$ cat src/rtl/relm_fp_normalize.sv
// relm_fp_normalize: post-normalisation and rounding stage for the ReLM
// floating-point datapath. Takes the raw ALU mantissa plus the packed
// sign/exponent/flag word, removes leading zeros a bounded number of bits
// per cycle, rounds to nearest-even and emits an IEEE-754 single word.
// Valid/ready handshake on both sides; one operation in flight at a time.
module relm_fp_normalize #(
  parameter int STEP = 8
) (
  input  logic        clk,
  input  logic        rst,
  input  logic        in_valid,
  output logic        in_ready,
  input  logic [31:0] in_m,
  input  logic [31:0] in_info,
  output logic        out_valid,
  input  logic        out_ready,
  output logic [31:0] out_data
);

  typedef enum logic [1:0] {
    IDLE  = 2'd0,
    NORM  = 2'd1,
    ROUND = 2'd2,
    DONE  = 2'd3
  } state_t;

  localparam logic [4:0] STEP_W = 5'(STEP);

  state_t             state, state_nxt;
  logic        [31:0] m, m_nxt;
  logic signed [9:0]  e, e_nxt;
  logic               s, s_nxt;
  logic               inf, inf_nxt;
  logic               zero, zero_nxt;
  logic        [31:0] data_nxt;

  logic        [4:0]  lz;
  logic        [4:0]  k;
  logic signed [9:0]  e_sub;
  logic               up;
  logic        [24:0] rsum;
  logic signed [9:0]  e_rnd;
  logic        [22:0] frac_rnd;

  // The low info bits carry nothing for this stage.
  logic unused_info;
  assign unused_info = ^in_info[20:0];

  assign in_ready  = (state == IDLE);
  assign out_valid = (state == DONE);

  // Leading-zero count of m[30:0]; the highest set bit wins, 31 if none.
  always_comb begin
    lz = 5'd31;
    for (int i = 0; i < 31; i++) begin
      if (m[i]) lz = 5'(30 - i);
    end
  end

  // Shift distance for this NORM cycle is capped at STEP.
  assign k     = (lz < STEP_W) ? lz : STEP_W;
  assign e_sub = e - $signed({5'd0, k});

  // Round to nearest even on the 24-bit significand with the hidden one
  // restored, so a carry out of bit 23 means the significand overflowed.
  assign up       = m[6] & ((|m[5:0]) | m[7]);
  assign rsum     = {1'b0, 1'b1, m[29:7]} + 25'(up);
  assign e_rnd    = rsum[24] ? (e + 10'sd1) : e;
  assign frac_rnd = rsum[24] ? 23'd0 : rsum[22:0];

  // Next-state and datapath updates for every FSM state.
  always_comb begin
    // NOTE: every variable gets its hold value first, so no path through the
    // case statement can leave one unassigned and infer a latch.
    state_nxt = state;
    m_nxt     = m;
    e_nxt     = e;
    s_nxt     = s;
    inf_nxt   = inf;
    zero_nxt  = zero;
    data_nxt  = out_data;

    case (state)
      IDLE: begin
        if (in_valid) begin
          s_nxt     = in_info[31];
          m_nxt     = in_m;
          e_nxt     = $signed({2'b00, in_info[30:23]});
          inf_nxt   = in_info[22];
          zero_nxt  = in_info[21];
          state_nxt = (in_info[22] | in_info[21]) ? ROUND : NORM;
        end
      end

      NORM: begin
        if (m == 32'd0) begin
          // Exact cancellation always yields +0.
          zero_nxt  = 1'b1;
          s_nxt     = 1'b0;
          state_nxt = ROUND;
        end else if (m[31]) begin
          // Carry out of the adder: shift right once, keep the sticky bit.
          m_nxt     = {1'b0, m[31:2], m[1] | m[0]};
          e_nxt     = e + 10'sd1;
          state_nxt = ROUND;
        end else if (m[30]) begin
          state_nxt = ROUND;
        end else begin
          m_nxt = m << k;
          e_nxt = e_sub;
          if (e_sub < 10'sd1) begin
            // Result would be denormal: flush to zero, sign kept.
            zero_nxt  = 1'b1;
            state_nxt = ROUND;
          end else if (k == lz) begin
            state_nxt = ROUND;
          end
        end
      end

      ROUND: begin
        if (inf && zero) begin
          data_nxt = 32'h7FC0_0000;
        end else if (inf) begin
          data_nxt = {s, 8'hFF, 23'd0};
        end else if (zero) begin
          data_nxt = {s, 31'd0};
        end else if (e_rnd >= 10'sd255) begin
          data_nxt = {s, 8'hFF, 23'd0};
        end else begin
          data_nxt = {s, e_rnd[7:0], frac_rnd};
        end
        state_nxt = DONE;
      end

      DONE: begin
        if (out_ready) state_nxt = IDLE;
      end

      default: state_nxt = IDLE;
    endcase
  end

  // State and datapath registers; reset aborts any operation in flight.
  always_ff @(posedge clk or posedge rst) begin
    if (rst) begin
      state    <= IDLE;
      m        <= '0;
      e        <= '0;
      s        <= 1'b0;
      inf      <= 1'b0;
      zero     <= 1'b0;
      out_data <= '0;
    end else begin
      // NOTE: non-blocking assignments so every register samples the values
      // computed from the pre-edge state, independent of statement order.
      state    <= state_nxt;
      m        <= m_nxt;
      e        <= e_nxt;
      s        <= s_nxt;
      inf      <= inf_nxt;
      zero     <= zero_nxt;
      out_data <= data_nxt;
    end
  end

endmodule

$ cat config.mk
export PLATFORM = ihp-sg13g2
export DESIGN_NAME = relm_fp_normalize
export DESIGN_NICKNAME = d
export VERILOG_FILES = /design/src/rtl/relm_fp_normalize.sv
export SDC_FILE = /design/constraint.sdc
export NUM_CORES = 1
export LEC_CHECK = 0
export ABC_AREA = 1
export ABC_CLOCK_PERIOD_IN_PS = 5100
export BUFFER_PORTS_ARGS = -buffer_cell sg13g2_buf_2
export CORE_MARGIN = 20
export CORE_UTILIZATION = 35
export DETAILED_ROUTE_END_ITERATION = 8
export GPL_TIMING_DRIVEN = 0
export PLACE_DENSITY = 0.51
export SYNTH_ARGS = -nofsm -noshare
export SYNTH_HDL_FRONTEND = slang
export SYNTH_SLANG_ARGS = --single-unit
$ cat constraint.sdc
create_clock -name clk -period 5.1 [get_ports clk]
set_clock_uncertainty 0.15 [all_clocks]
set_input_delay 0.51 -clock clk [delete_from_list [all_inputs] [get_ports clk]]
set_output_delay 0.51 -clock clk [all_outputs]
set_load 0.02 [all_outputs]
$ cat ihp-sg13g2_excerpts/config.mk
# From ihp-sg13g2/config.mk (excerpt)
# A value set with ?= is a default, which the design's own settings replace.
export DONT_USE_CELLS += \
sg13g2_lgcp_1 \
sg13g2_sighold \
sg13g2_slgcp_1 \
sg13g2_dfrbp_2
export IO_PLACER_V ?= Metal2
export IO_PLACER_H ?= Metal3
export MIN_ROUTING_LAYER    ?= Metal2
export MAX_ROUTING_LAYER    ?= Metal5
$ cat ihp-sg13g2_excerpts/tech.lef
# From ihp-sg13g2/lef/sg13g2_tech.lef (excerpt)
LAYER Metal1
  TYPE ROUTING ;
  DIRECTION HORIZONTAL ;
  PITCH 0.42 ;
  WIDTH 0.16 ;
END Metal1
LAYER Metal2
  TYPE ROUTING ;
  DIRECTION VERTICAL ;
  PITCH 0.48 ;
  WIDTH 0.20 ;
END Metal2
LAYER Metal3
  TYPE ROUTING ;
  DIRECTION HORIZONTAL ;
  PITCH 0.42 ;
  WIDTH 0.20 ;
END Metal3
LAYER Metal4
  TYPE ROUTING ;
  DIRECTION VERTICAL ;
  PITCH 0.48 ;
  WIDTH 0.20 ;
END Metal4
LAYER Metal5
  TYPE ROUTING ;
  DIRECTION HORIZONTAL ;
  PITCH 0.42 ;
  WIDTH 0.20 ;
END Metal5
# From ihp-sg13g2/lef/sg13g2_stdcell.lef (excerpt)
SITE CoreSite
  CLASS CORE ;
  SIZE 0.48 BY 3.78 ;
END CoreSite
$ cat ihp-sg13g2_excerpts/setRC.tcl
# From ihp-sg13g2/setRC.tcl (excerpt)
# kohm/um and pF/um, for estimates until the routed wires are extracted.
set_layer_rc -layer Metal2 -resistance 2.53519E-03 -capacitance 1.69121E-04
set_layer_rc -layer Metal3 -resistance 1.54329E-03 -capacitance 1.82832E-04
set_layer_rc -layer Metal4 -resistance 6.31424E-04 -capacitance 1.66454E-04
set_layer_rc -layer Metal5 -resistance 6.84051E-04 -capacitance 8.57431E-05
set_wire_rc -signal -resistance 2.07259E-03 -capacitance 1.73072E-04
set_wire_rc -clock -resistance 2.48603E-03 -capacitance 1.44812E-04
$ cat ihp-sg13g2_excerpts/cells.lib
/* Excerpt of the cell library that the flow read, with its values unchanged. It holds, for a
   selection of cell families, the type with the most instances after synthesis (run 1). Some cells
   of the worst setup path after layout (run 1) are included. Some of that path's arcs have their
   delay table, with only the index points near the path's slews and loads. Other cells, attributes
   and tables are omitted. */
/* ihp-sg13g2/lib/sg13g2_stdcell_typ_1p20V_25C.lib */
library (sg13g2_stdcell_typ_1p20V_25C) {
  delay_model : table_lookup;
  capacitive_load_unit (1,pf);
  leakage_power_unit : "1pW";
  time_unit : "1ns";
  voltage_unit : "1V";
  nom_temperature : 25;
  nom_voltage : 1.2;
  operating_conditions (sg13g2_stdcell_typ_1p20V_25C) {
    process : 1;
    temperature : 25;
    voltage : 1.2;
  }
  lu_table_template (TIMING_DELAY_7x7ds1) {
    variable_1 : input_net_transition;
    variable_2 : total_output_net_capacitance;
  }
  cell (sg13g2_a21oi_1) {
    area : 9.072;
    pin (Y) {
      direction : "output";
      function : "!((A1*A2)+B1)";
      timing () {
        related_pin : "A1";
        timing_sense : negative_unate;
        timing_type : combinational;
        cell_fall (TIMING_DELAY_7x7ds1) {
          index_1 ("0.0966, 0.174, 0.3294");
          index_2 ("0.001, 0.0234");
          values ( \
            "0.0686326, 0.176287", \
            "0.0868663, 0.213236", \
            "0.112125, 0.271752" \
          );
        }
      }
    }
    pin (A1) {
      direction : "input";
      capacitance : 0.00301392;
    }
    pin (A2) {
      direction : "input";
      capacitance : 0.00304949;
    }
    pin (B1) {
      direction : "input";
      capacitance : 0.00287829;
    }
  }
  cell (sg13g2_and2_2) {
    area : 10.8864;
    pin (X) {
      direction : "output";
      function : "(A*B)";
      timing () {
        related_pin : "A";
        timing_sense : positive_unate;
        timing_type : combinational;
        cell_fall (TIMING_DELAY_7x7ds1) {
          index_1 ("0.0186, 0.0966, 0.174");
          index_2 ("0.001, 0.0468");
          values ( \
            "0.0697202, 0.133796", \
            "0.107872, 0.173003", \
            "0.134047, 0.201221" \
          );
        }
      }
    }
    pin (A) {
      direction : "input";
      capacitance : 0.00253864;
    }
    pin (B) {
      direction : "input";
      capacitance : 0.00255322;
    }
  }
  cell (sg13g2_buf_8) {
    area : 23.5872;
    pin (X) {
      direction : "output";
      function : "A";
      timing () {
        related_pin : "A";
        timing_sense : positive_unate;
        timing_type : combinational;
        cell_fall (TIMING_DELAY_7x7ds1) {
          index_1 ("0.0186, 0.0966");
          index_2 ("0.001, 0.1872, 0.312");
          values ( \
            "0.0630408, 0.128584, 0.164302", \
            "0.100198, 0.166951, 0.202729" \
          );
        }
      }
    }
    pin (A) {
      direction : "input";
      capacitance : 0.00856578;
    }
  }
  cell (sg13g2_dfrbpq_1) {
    area : 48.9888;
    cell_leakage_power : 510.516;
    pin (Q) {
      direction : "output";
      function : "IQ";
      timing () {
        related_pin : "CLK";
        timing_sense : non_unate;
        timing_type : rising_edge;
        cell_rise (TIMING_DELAY_7x7ds1) {
          index_1 ("0.0186, 0.0966");
          index_2 ("0.001, 0.0234");
          values ( \
            "0.156312, 0.221556", \
            "0.193883, 0.259702" \
          );
        }
      }
    }
    pin (CLK) {
      direction : "input";
      capacitance : 0.00276968;
    }
    pin (D) {
      direction : "input";
      capacitance : 0.00141962;
    }
    pin (RESET_B) {
      direction : "input";
      capacitance : 0.00508666;
    }
    ff (IQ,IQN) {
      clear : "RESET_B'";
      clocked_on : "CLK";
      next_state : "D";
    }
  }
  cell (sg13g2_inv_1) {
    area : 5.4432;
    cell_leakage_power : 63.0032;
    pin (Y) {
      direction : "output";
      function : "!(A)";
    }
    pin (A) {
      direction : "input";
      capacitance : 0.00286745;
    }
  }
  cell (sg13g2_nand2_1) {
    area : 7.2576;
    cell_leakage_power : 81.2456;
    pin (Y) {
      direction : "output";
      function : "!(A*B)";
    }
    pin (A) {
      direction : "input";
      capacitance : 0.00288593;
    }
    pin (B) {
      direction : "input";
      capacitance : 0.00297812;
    }
  }
  cell (sg13g2_nand3_1) {
    area : 9.072;
    pin (Y) {
      direction : "output";
      function : "!(A*B*C)";
      timing () {
        related_pin : "A";
        timing_sense : negative_unate;
        timing_type : combinational;
        cell_rise (TIMING_DELAY_7x7ds1) {
          index_1 ("0.0966, 0.174, 0.3294");
          index_2 ("0.001, 0.0234");
          values ( \
            "0.0492942, 0.132368", \
            "0.0610425, 0.166523", \
            "0.0764684, 0.219743" \
          );
        }
      }
    }
    pin (A) {
      direction : "input";
      capacitance : 0.00287977;
    }
    pin (B) {
      direction : "input";
      capacitance : 0.00300949;
    }
    pin (C) {
      direction : "input";
      capacitance : 0.00297917;
    }
  }
  cell (sg13g2_nor2_1) {
    area : 7.2576;
    cell_leakage_power : 82.9235;
    pin (Y) {
      direction : "output";
      function : "!(A+B)";
    }
    pin (A) {
      direction : "input";
      capacitance : 0.00304068;
    }
    pin (B) {
      direction : "input";
      capacitance : 0.00291906;
    }
  }
  cell (sg13g2_nor2_2) {
    area : 10.8864;
    pin (Y) {
      direction : "output";
      function : "!(A+B)";
      timing () {
        related_pin : "B";
        timing_sense : negative_unate;
        timing_type : combinational;
        cell_rise (TIMING_DELAY_7x7ds1) {
          index_1 ("0.0186, 0.0966, 0.174, 0.3294, 0.6408");
          index_2 ("0.001, 0.0234, 0.039");
          values ( \
            "0.0310609, 0.0993172, 0.144975", \
            "0.0515849, 0.133242, 0.179925", \
            "0.062146, 0.161613, 0.212425", \
            "0.0767924, 0.204997, 0.266687", \
            "0.0960221, 0.26652, 0.346924" \
          );
        }
      }
    }
    pin (A) {
      direction : "input";
      capacitance : 0.00580332;
    }
    pin (B) {
      direction : "input";
      capacitance : 0.00560432;
    }
  }
  cell (sg13g2_o21ai_1) {
    area : 9.072;
    cell_leakage_power : 126.64;
    pin (Y) {
      direction : "output";
      function : "!((A1+A2)*B1)";
      timing () {
        related_pin : "A2";
        timing_sense : negative_unate;
        timing_type : combinational;
        cell_fall (TIMING_DELAY_7x7ds1) {
          index_1 ("0.0186, 0.0966");
          index_2 ("0.001, 0.0234");
          values ( \
            "0.0393224, 0.133673", \
            "0.0625656, 0.168741" \
          );
        }
      }
    }
    pin (A1) {
      direction : "input";
      capacitance : 0.00337155;
    }
    pin (A2) {
      direction : "input";
      capacitance : 0.0033406;
    }
    pin (B1) {
      direction : "input";
      capacitance : 0.00320963;
    }
  }
}
# Word-level counts from Yosys, hierarchy flattened
# Cells that the tools add are included.
# totals
register_bits	79
latchBits	0
ram_bits	0
romBits	0
wordCells	109
memories	0
# op_classes
add_sub_neg	3
mul	0
n_div	0
magnitude_cmp	3
eq_ne	13
n_shift	1
muxes	66
n_bitwise	4
n_reduce_logical	11
# ops
cell	count
32-bit 2-to-1 mux	5
5-bit 2-to-1 mux	31
31-bit 2-to-1 mux	3
32-bit case mux with 2 select lines	1
10-bit 2-to-1 mux	5
32-bit logical NOT	1
32-bit by 5-bit << shifter with 32-bit output	1
24-bit by 1-bit adder with 25-bit output	1
23-bit 2-to-1 mux	1
10-bit case mux with 2 select lines	1
2-bit 2-to-1 mux	8
3-bit inequality test, second input constant	4
10-bit by 2-bit adder with 10-bit output, second input constant	1
10-bit by 9-bit >= comparator with 1-bit output, second input constant	1
10-bit by 2-bit < comparator with 1-bit output, second input constant	1
10-bit by 6-bit subtractor with 10-bit output	1
3-bit AND reduction	3
1-bit 2-to-1 mux	8
2-bit case mux with 4 select lines	1
2-bit inequality test, second input constant	3
6-bit inequality test, second input constant	1
6-bit OR reduction	1
5-bit equality test	1
5-bit by 4-bit < comparator with 1-bit output, second input constant	1
12 further kinds	16

# Logic depth before layout (Yosys ltp)
# Gate-level depths: netlist (run 1).
# depth
word_depth	40
mapped_depth	39
depth_no_buf	39

# Least setup slack after synthesis (run 1)
# OpenSTA, ideal clock, no wires.
# synth_timing
path_kind	reg-to-reg
start	reg m[6]
end	reg out_data[10]
setup_ns	0.126
t_arrival_ns	2.802
required_time_ns	4.824
path_slack_ns	2.022
stages_incl_launch_ff	27
path_buffers	5
period_less_slack_ns	3.078
path_cell_list	dfrbpq_1 -> buf_8 -> nand4_1 -> nor2_2 -> nand4_1 -> nor2_2 -> nand4_1 -> nor2_2 -> nand3_1 -> nand2b_2 -> nor2_2 -> nand4_1 -> nor2_2 -> nand3_1 -> nor2_2 -> buf_8 -> xnor2_1 -> inv_2 -> nor4_2 -> a21oi_1 -> nand2b_2 -> buf_8 -> and2_2 -> buf_8 -> buf_16 -> nand3_1 -> o21ai_1
# synth_via
elab_chain_len	8
elab_cells_between_ends	9
classes_between	1 x add/sub; 1 x order compare; 6 x mux; 1 x bitwise
# synth_rtl
element	line_no	rtl
start: declaration	30	logic [31:0] m, m_nxt;
start signal: assignment	158	m <= m_nxt;
1-bit bitwise AND *	66	assign up = m[6] & ((|m[5:0]) | m[7]);
24-bit by 1-bit adder with 25-bit output *	67	assign rsum = {1'b0, 1'b1, m[29:7]} + 25'(up);
10-bit 2-to-1 mux	68	assign e_rnd = rsum[24] ? (e + 10'sd1) : e;
10-bit by 9-bit >= comparator with 1-bit output	128	end else if (e_rnd >= 10'sd255) begin
31-bit 2-to-1 mux *	128	
31-bit 2-to-1 mux *	126	end else if (zero) begin
31-bit 2-to-1 mux *	124	end else if (inf) begin
32-bit 2-to-1 mux *	122	if (inf && zero) begin
end signal: assignment	163	out_data <= data_nxt;
end: declaration	17	output logic [31:0] out_data
# Mark *: on every way between the ends. The rest lies on a longest branch, timed or not.
# A chain may end at the register's enable or synchronous reset.

# Worst setup path after layout (run 1)
# layout_timing
start	reg m[6]
end	reg out_data[0]
# The elaborated chain is that of the path after synthesis.

# Cells and area after synthesis (run 1), for the excerpt's cell types
# synth_cells_by_type
lib_cell	count	total_area_um2
nand2_1	209	1516.8
o21ai_1	112	1016.1
inv_1	84	457.2
dfrbpq_1	79	3870.1
nand3_1	61	553.4
nor2_1	57	413.7
a21oi_1	33	299.4
buf_8	8	188.7
nor2_2	6	65.3
and2_2	1	10.9
types not in the excerpt (20)	252	2716.6
total	902	11108.2

# Worst setup path after layout (run 1), arc by arc
# Extracted parasitics: loads include the wires, and delays are computed at the effective capacitance, not at the whole load.
# layout_path_start
path_kind	reg-to-reg
launch_clk_at_ns	0.3022
# layout_arcs
lib_cell	pins	edges	wire_delay_in_ns	in_slew_ns	output_load_pF	cell_delay_ns	t_out_ns
dfrbpq_1	CLK->Q	rise->rise	0.0000	0.0299	0.0092	0.1857	0.4879
buf_8	A->X	rise->rise	0.0000	0.0471	0.0306	0.0811	0.5691
nand4_1	D->Y	rise->fall	0.0008	0.0290	0.0176	0.2188	0.7887
nor2_2	B->Y	fall->rise	0.0003	0.2195	0.0214	0.1646	0.9536
nand4_1	A->Y	rise->fall	0.0004	0.1408	0.0034	0.1147	1.0687
buf_2	A->X	fall->fall	0.0000	0.0994	0.0164	0.1192	1.1878
nor2_2	B->Y	fall->rise	0.0003	0.0389	0.0162	0.0851	1.2732
nand4_1	A->Y	rise->fall	0.0002	0.0864	0.0145	0.1915	1.4649
nor2_2	B->Y	fall->rise	0.0002	0.2003	0.0118	0.1147	1.5797
nand3_1	A->Y	rise->fall	0.0001	0.0929	0.0110	0.1336	1.7134
nand2b_2	A_N->Y	fall->fall	0.0001	0.1237	0.0135	0.1601	1.8736
nor2_2	B->Y	fall->rise	0.0001	0.0613	0.0160	0.0927	1.9664
[8 not listed]	n/a	n/a	n/a	n/a	n/a	n/a	n/a
a21oi_1	A1->Y	rise->fall	0.0009	0.1967	0.0172	0.1850	3.3518
nor4_2	D->Y	fall->rise	0.0005	0.1432	0.0092	0.1480	3.5003
a21oi_1	A1->Y	rise->fall	0.0001	0.1472	0.0036	0.0946	3.5950
nand2b_2	A_N->Y	fall->fall	0.0000	0.0628	0.0090	0.1241	3.7191
buf_8	A->X	fall->fall	0.0000	0.0490	0.0065	0.0795	3.7986
buf_1	A->X	fall->fall	0.0000	0.0192	0.0383	0.1412	3.9398
and2_2	A->X	fall->fall	0.0002	0.1235	0.0160	0.1383	4.0784
buf_8	A->X	fall->fall	0.0004	0.0410	0.0488	0.0904	4.1692
buf_16	A->X	fall->fall	0.0002	0.0331	0.0140	0.0723	4.2417
buf_1	A->X	fall->fall	0.0001	0.0192	0.0535	0.1737	4.4155
nand3_1	A->Y	fall->rise	0.0030	0.1698	0.0098	0.1015	4.5200
o21ai_1	A2->Y	rise->fall	0.0002	0.0787	0.0018	0.0610	4.5812
# layout_capture
t_arrival_ns	4.5812
required_time_ns	5.1331
path_slack_ns	0.5519

==> results.md, run 1 <==
* Clock-pin slew on the worst setup and hold paths at 30 ps
* Req. time, crit path at 5130 ps
* FILL cells at 2074
* Detail Placement HPWL at 26600 microns
* Count leader, synth: nand2_1
* Routed Antenna Nets at 0
* Clk buf depth at 2
* FF+latch area at 3870 sq um
* Number of DRC markers in iteration 0 at 421
* Max-fanout violation count at 1
* Dominant cell type by area after synthesis: dfrbpq_1
* Setup slack after layout at 552 ps
* WL final at 32700 microns
* Hold buffer count at CTS at 0
* Initial Util at 36.0%
* N_taps at 0
* CP max FO at 8
* Period utilisation layout at 89.2%
* HP Start: out_data[14]$_DFFE_PP0P_
* Final Hold Viols at 0
* Fin Hold WS at 135 ps
* Worst slew pin tran at 372 ps
* Vias per cell at 6.34
* Main area contributors after synthesis: dfrbpq_1, nand2_1, o21ai_1
* Num CTS Buffers at 17
* IO Port Bufs at 80
* Max VDD drop at 11.4 mV
* Commonest cells in the synthesized netlist: nand2_1, o21ai_1, inv_1, dfrbpq_1, nand3_1
* Pwr Total at 4.31 mW
* Arrival time at the worst endpoint at 4580 ps
* DRC Markers at 0
* Type of origin of the critical path: register
* Die H at 218 microns
* Critical R2R Launch: m[6]$_DFFE_PP0P_
* R2R setup slack at 550 ps
* Sequential share of the synthesized area at 34.8%
* CTS tree: built
* Wire length on Metal4 at 1340 microns
* Total global-route track usage at 9.22%
* Post-synth top area share at 34.8%
* Die area at 47600 sq um
* LEAKAGE at 1160 nW
* First-pass iteration count of the detailed router at 5
* Syn Nets at 970
* Hold Crit Endpoint: out_data[14]$_DFFE_PP0P_
* Most used cell, CP: nor2_2
* Final-report max-slew violation count at 0
* Root buffer cell: buf_8
* Skew-Pair Late Insertion Delay at 310 ps
* Metal2 WL at 16300 microns
* Largest net degree at the start of global routing at 17
* Max-slew headroom at 85.2%
* Max Used Layer: Metal5
* # IOs at 102
* Failing checks: fanout limit
* # rows at 46
* YS warnings at 1
* PD cells at 330 nW/um^2
* DR WL/cell at 30.7 microns
* RePlAce Congestion at 0.517
* Syn avg cell area at 12.3 sq um
* CORE AREA at 30900 sq um
* Max Clk Rate at 220 MHz
* Ant diodes at 0
* CP peak stage delay at 220 ps
* Worst setup path class: register to register
* CTS sink cnt at 79
* Grt ovf at 0
* Register bit total from synthesis at 79
* CP endpoint kind: register
* Metal3 routed WL at 14900 microns
* R2r endpoint: out_data[0]$_DFFE_PP0P_
* Hold depth at 2
* Synthesized cell area at 11100 sq um
* Overall die width at 218 microns
* Layout cell share with drive strength beyond 1 at 11.7%
* # setup viols final at 0
* Slowest CP cell: nand4_1
* Area of the multi-input gates at 6090 sq um
* Status: complete, but fails checks
* Max-cap viol count at 0
* Final nets at 1135
* Period minus WS final at 4550 ps
* RSZ-0062 raised after global routing: no
* Number of global-route vias before repair at 6959
* Dominant synthesized flop cell: dfrbpq_1
* Initial antenna violation count at 0
* # H-tree levels at 4
* First-pass GRT wire length at 49200 microns
* Area Overhead vs Synth at 17.7%
* Worst R2R Path Depth at 31
* Cell count after synthesis at 902
* Vias at 6757
* HP Class: register to register
* Setup TNS at 0 ps
* Dpl ws at 423 ps
* Synth unique cells at 30
layout make-up:
class,instances,area share (%)
multi-input cells,673,46.6
flip-flops and latches,79,29.6
repair buffers,146,9.23
clock buffers,17,5.73
plain buffers,65,5.23
inverters,85,3.55
clock inverters,1,0.0416
per-layer routing:
metal   GRT usage [%]  vias to the layer above
Metal5              0                        -
Metal4          0.212                       12
Metal1              -                     3417
Metal2           22.3                     3142
Metal3           15.2                      186
worst max-delay path, delay by kind of cell (launching register included):
| family | cells | cell delay, ps |
|---|---|---|
| flops | 1 | 190 |
| simple gates | 17 | 2340 |
| buf+inv | 11 | 1380 |
| compound gates | 3 | 340 |
where the power goes:
part	internal (mW)	switching (mW)	total, mW
Clock	0.471	0.223	0.695
Combinational	0.855	1.43	2.28
Sequential	1.23	0.107	1.33
stage by stage:
step | std cells | utilization (%) | cell area, sq um
final | 1066 | 42.3 | 13100
after global routing | 1066 | 42.3 | 13100
after CTS | 1064 | 42.3 | 13100
after detailed placement | 1046 | 39.8 | 12300
after global placement | 982 | 38.3 | 11800
after floorplan | 902 | - | 11100
what timing repair did:
| action | CTS | global route |
|---|---|---|
| setup buffers | 0 | 2 |
| endpoints found under the setup margin | 0 | 8 |
| gates resized for setup | 0 | 0 |
placed cells by master, fill, tap and decap left out, drive strengths merged, types with 16 or more instances in the layout:
cell type	netlist	layout
a22oi	37	37
nand2	209	209
a221oi	24	24
dfrbpq	79	79
nor2	63	63
a21oi	35	35
o21ai	112	112
nand4	16	16
buf	65	228
nand3	61	61
nand2b	56	56
inv	85	86
kinds of logic after synthesis:
group                  share of synthesized area (%)
AND/OR/NAND/NOR                                 31.7
buffers and inverters                           10.3
XOR/XNOR                                        2.09
multiplexers                                   0.490
flip-flops                                      34.8
AO/OA/AOI/OAI                                   20.6
worst max-delay path by stage:
stage                      from                       end  cells after the start  slack (ps)
2_1_floorplan  m[6]$_DFFE_PP0P_  out_data[10]$_DFFE_PP0P_                     26        2020
3_3_place_gp   m[6]$_DFFE_PP0P_   out_data[0]$_DFFE_PP0P_                     26        1320
3_5_place_dp   m[6]$_DFFE_PP0P_   out_data[0]$_DFFE_PP0P_                     30         420
4_1_cts        m[6]$_DFFE_PP0P_   out_data[0]$_DFFE_PP0P_                     30         420
5_1_grt        m[6]$_DFFE_PP0P_   out_data[0]$_DFFE_PP0P_                     31          30
6_report       m[6]$_DFFE_PP0P_   out_data[0]$_DFFE_PP0P_                     31         550
registers in the layout, summed over array words and instances, names as in the netlist:
register	flops
s	1
e	10
zero	1
out_data	32
inf	1
state	2
m	32
(Power assumes the default switching activity.)
==> run 2: changes to the inputs <==
--- a/config.mk
+++ b/config.mk
@@ -13,6 +13,7 @@
 export DETAILED_ROUTE_END_ITERATION = 8
 export GPL_TIMING_DRIVEN = 0
 export PLACE_DENSITY = 0.51
+export RECOVER_POWER = 100
 export SYNTH_ARGS = -nofsm -noshare
 export SYNTH_HDL_FRONTEND = slang
 export SYNTH_SLANG_ARGS = --single-unit
==> results.md, run 2 (synthesis results as in run 1) <==
* Total global-route track usage at 9.22%
* Max VDD drop at 11.4 mV
* Utilization after layout at 42.0%
* Ant diodes at 0
* Vias per cell at 6.32
* Type of origin of the critical path: register
* PD cells at 329 nW/um^2
* Wire length on Metal4 at 1540 microns
* Overall die width at 218 microns
* Number of global-route vias before repair at 6959
* Metal2 WL at 16200 microns
* DRC Markers at 0
* Clk buf depth at 2
* CP peak stage delay at 220 ps
* CTS sink cnt at 79
* Max-fanout violation count at 1
* Regs by FF count: m (32), out_data (32), e (10)
* CP max FO at 8
* Period utilisation layout at 89.3%
* # rows at 46
* Initial antenna violation count at 0
* Vias at 6734
* RePlAce Congestion at 0.517
* # IOs at 102
* Failing checks: fanout limit
* Period minus WS final at 4560 ps
* Metal3 routed WL at 15000 microns
* CORE AREA at 30900 sq um
* Final nets at 1135
* Hold depth at 2
* Arrival time at the worst endpoint at 4590 ps
* RSZ-0062 raised after global routing: no
* R2r endpoint: out_data[0]$_DFFE_PP0P_
* Worst R2R Path Depth at 31
* R2R setup slack at 540 ps
* Max-cap viol count at 0
* Clock-pin slew on the worst setup and hold paths at 30 ps
* Crit path max-delay family: simple AND/OR/NAND/NOR gates
* Skew-Pair Late Insertion Delay at 310 ps
* CTS tree: built
* WL final at 32700 microns
* LEAKAGE at 1160 nW
* Number of DRC markers in iteration 0 at 398
* N_taps at 0
* Buffers and inverters on the worst path at 11
* Most used cell, CP: nor2_2
* Critical R2R Launch: m[6]$_DFFE_PP0P_
* Max-slew headroom at 85.4%
* Worst slew pin tran at 367 ps
* Hold buffer count at CTS at 0
* Die area at 47600 sq um
* Req. time, crit path at 5130 ps
* Final-report max-slew violation count at 0
* Root buffer cell: buf_8
* Num CTS Buffers at 17
* Worst setup path class: register to register
* # H-tree levels at 4
* Largest net degree at the start of global routing at 17
* Detail Placement HPWL at 26600 microns
* Slowest CP cell: nand4_1
* Most frequent cells in the layout: nand2_1, buf_1, o21ai_1, inv_1, dfrbpq_1
* IO Port Bufs at 80
* Initial Util at 36.0%
* Grt ovf at 0
* HP Start: out_data[8]$_DFFE_PP0P_
* Setup TNS at 0 ps
* Max Clk Rate at 219 MHz
* HP Class: register to register
* Commonest non-fill, non-tap cell in the layout: nand2_1
* Area Overhead vs Synth at 16.7%
* DR WL/cell at 30.7 microns
* CP endpoint kind: register
* First-pass iteration count of the detailed router at 5
* Final Hold Viols at 0
* Routed Antenna Nets at 0
* Status: complete, but fails checks
* Hold Crit Endpoint: out_data[8]$_DFFE_PP0P_
* Layout cell share with drive strength beyond 1 at 8.35%
* # setup viols final at 0
* Die H at 218 microns
* First-pass GRT wire length at 49200 microns
-- run 2: stage by stage --
stage                     hold WS (ps)  setup WS [ps]  cells  cell area, sq um  power, mW
after floorplan                    125           2020    902             11100       2.89
after global placement             126           1320    982             11800       3.52
after detailed placement           130            423   1046             12300       3.61
after CTS                          139            421   1064             13100       4.31
after global routing               153           27.5   1066             13000       4.59
final                              134            544   1066             13000       4.27
-- run 2: worst max-delay path by stage --
| stage | startpoint | to | slack (ps) | cells past startpoint |
|---|---|---|---|---|
| 6_report | m[6]$_DFFE_PP0P_ | out_data[0]$_DFFE_PP0P_ | 540 | 31 |
| 5_1_grt | m[6]$_DFFE_PP0P_ | out_data[0]$_DFFE_PP0P_ | 30 | 31 |
| 4_1_cts | m[6]$_DFFE_PP0P_ | out_data[0]$_DFFE_PP0P_ | 420 | 30 |
| 3_5_place_dp | m[6]$_DFFE_PP0P_ | out_data[0]$_DFFE_PP0P_ | 420 | 30 |
| 3_3_place_gp | m[6]$_DFFE_PP0P_ | out_data[0]$_DFFE_PP0P_ | 1320 | 26 |
| 2_1_floorplan | m[6]$_DFFE_PP0P_ | out_data[10]$_DFFE_PP0P_ | 2020 | 26 |
-- run 2: where the power goes --
group	internal (mW)	switching [mW]	total (mW)
Clock	0.470	0.222	0.693
Sequential	1.23	0.105	1.33
Combinational	0.818	1.43	2.25
Total	2.52	1.75	4.27
-- run 2: repair_timing --
item / 4_1_cts / 5_1_grt
setup buffers: 0 / 2
setup endpoints to repair: 0 / 8
gates resized for setup: 0 / 0
endpoints found under the hold margin: 0 / 0
-- run 2: routing by layer --
layer	vias up	GRT usage [%]	share of wire, %
Metal4	8	0.212	4.7
Metal3	178	15.2	46
Metal2	3135	22.3	49
Metal1	3413	-	-
Metal5	-	0	0.16
-- run 2: worst min-delay path: stages, from the launching register on --
cell and delay [ps]:
dfrbpq_1 170, nand2_1 40, o21ai_1 40
-- run 2: area by class of cell --
class,count,area [sq um]
timing repair buffer,146,1140
clock buffer,17,749
sequential,79,3870
buffer,65,646
fill,2088,17900
clock inverter,1,5.44
inverter,85,464
multi-input combinational,673,6090
==> run 3: changes to the inputs <==
--- a/config.mk
+++ b/config.mk
@@ -7,7 +7,7 @@
 export LEC_CHECK = 0
 export ABC_AREA = 1
 export ABC_CLOCK_PERIOD_IN_PS = 5100
-export BUFFER_PORTS_ARGS = -buffer_cell sg13g2_buf_2
+export BUFFER_PORTS_ARGS = -buffer_cell sg13g2_buf_4
 export CORE_MARGIN = 20
 export CORE_UTILIZATION = 35
 export DETAILED_ROUTE_END_ITERATION = 8
==> results.md, run 3 (synthesis results as in run 1) <==
* Routed Antenna Nets at 0
* Die H at 218 microns
* Hold depth at 2
* CORE AREA at 30900 sq um
* Metal3 routed WL at 15400 microns
* DRC Markers at 0
* Status: complete, but fails checks
* Hold buffer count at CTS at 0
* # rows at 46
* Dpl ws at 872 ps
* Initial antenna violation count at 0
* Internal power at 2.52 mW
* First-pass iteration count of the detailed router at 5
* WL final at 32700 microns
* LEAKAGE at 1150 nW
* Arrival time at the worst endpoint at 4310 ps
* Total global-route track usage at 9.24%
* HP Start: out_data[13]$_DFFE_PP0P_
* # H-tree levels at 4
* Clock power share at 16.0%
* Max Clk Rate at 233 MHz
* Commonest non-fill, non-tap cell in the layout: nand2_1
* Switching share of power at 41.2%
* Grt ovf at 0
* Critical R2R Launch: m[6]$_DFFE_PP0P_
* Period minus WS final at 4300 ps
* Skew-Pair Late Insertion Delay at 300 ps
* HP Class: register to register
* Layout cell share with drive strength beyond 1 at 8.00%
* Final nets at 1132
* Post-CTS setup buffer count at 0
* Max VDD drop at 5.40 mV
* RePlAce Congestion at 0.499
* Hold Crit Endpoint: out_data[13]$_DFFE_PP0P_
* # IOs at 102
* Most frequent cells in the layout: nand2_1, buf_1, o21ai_1, inv_1, dfrbpq_1
* Final Hold Viols at 0
* Setup slack after layout at 804 ps
* Max-fanout violation count at 1
* PD cells at 325 nW/um^2
* Req. time, crit path at 5120 ps
* NetSw at 1.77 mW
* Die area at 47600 sq um
* DP Area at 12700 sq um
* Clk buf depth at 2
* Logic pwr share at 52.9%
* R2R setup slack at 800 ps
* Vias per cell at 6.38
* Number of DRC markers in iteration 0 at 371
* Setup TNS at 0 ps
* RSZ-0062 raised after global routing: no
* Flop pwr share at 31.1%
* Overall die width at 218 microns
* Finished Cell Area at 13200 sq um
* N_taps at 0
* Detail Placement HPWL at 26900 microns
* Vias at 6779
* Clock-pin slew on the worst setup and hold paths at 30 ps
* CP endpoint kind: register
* First-pass GRT wire length at 49900 microns
* Type of origin of the critical path: register
* Final-report max-slew violation count at 0
* Root buffer cell: buf_8
* Worst slew pin tran at 360 ps
* Ant diodes at 0
* CP peak stage delay at 240 ps
* Number of global-route vias before repair at 7142
* Fin Hold WS at 132 ps
* Largest net degree at the start of global routing at 17
* IO Port Bufs at 80
* R2r endpoint: out_data[0]$_DFFE_PP0P_
* DR WL/cell at 30.8 microns
* # setup viols final at 0
* Metal2 WL at 15700 microns
* Resize count post-CTS at 0
* Pwr Total at 4.29 mW
* Initial Util at 36.0%
* Regs by FF count: m (32), out_data (32), e (10)
* Slowest CP cell: nand4_1
* Worst R2R Path Depth at 28
* Area Overhead vs Synth at 18.7%
* Wire length on Metal4 at 1570 microns
* Max-cap viol count at 0
* CP max FO at 8
* Num CTS Buffers at 17
* Max-slew headroom at 85.6%
* Worst setup path class: register to register
* Failing checks: fanout limit
* CTS tree: built
* Period utilisation layout at 84.2%
* CTS sink cnt at 79
[run 3: cell types whose count changed in the layout (fill, tap and decap cells not counted), sizes merged]
cell         delta
dlygate4sd2     +1
buf             -4
[run 3: worst max path at each step]
stage / from / endpoint / slack (ps)
4_1_cts: m[6]$_DFFE_PP0P_ / out_data[0]$_DFFE_PP0P_ / 860
3_5_place_dp: m[6]$_DFFE_PP0P_ / out_data[0]$_DFFE_PP0P_ / 870
6_report: m[6]$_DFFE_PP0P_ / out_data[0]$_DFFE_PP0P_ / 800
5_1_grt: m[6]$_DFFE_PP0P_ / out_data[0]$_DFFE_PP0P_ / 200
2_1_floorplan: m[6]$_DFFE_PP0P_ / out_data[10]$_DFFE_PP0P_ / 2020
3_3_place_gp: m[6]$_DFFE_PP0P_ / out_data[0]$_DFFE_PP0P_ / 1340
[run 3: final cells by class]
| class | count | area (sq um) |
|---|---|---|
| plain buffers | 65 | 646 |
| clock buffers | 17 | 749 |
| clock inverters | 1 | 5.44 |
| fillers | 2060 | 17700 |
| inverters | 85 | 464 |
| multi-input cells | 673 | 6080 |
| flip-flops and latches | 79 | 3870 |
| repair buffers | 143 | 1370 |
[run 3: through the flow]
stage	util (%)	instances
CTS	43.7	1063
floorplan	-	902
finish	42.7	1063
global placement	39.7	982
detailed placement	41.2	1045
global route	42.7	1063
[run 3: power by group through the flow]
stage | Combinational, mW | Sequential (mW) | Clock [mW]
finish | 2.27 | 1.33 | 0.687
CTS | 2.33 | 1.34 | 0.699
global route | 2.52 | 1.36 | 0.723
global placement | 2.23 | 1.35 | 0
floorplan | 1.52 | 1.37 | 0
detailed placement | 2.32 | 1.35 | 0
[run 3: layer usage]
layer,GRT usage [%],share of wire (%)
Metal5,0.0290,0.23
Metal4,0.369,4.8
Metal3,15.7,47
Metal2,21.5,48
[run 3: critical path, delay by kind of cell (launching register included)]
family / cells / cell delay, ps
flops: 1 / 190
buf+inv: 7 / 740
simple gates: 18 / 2730
compound gates: 3 / 350
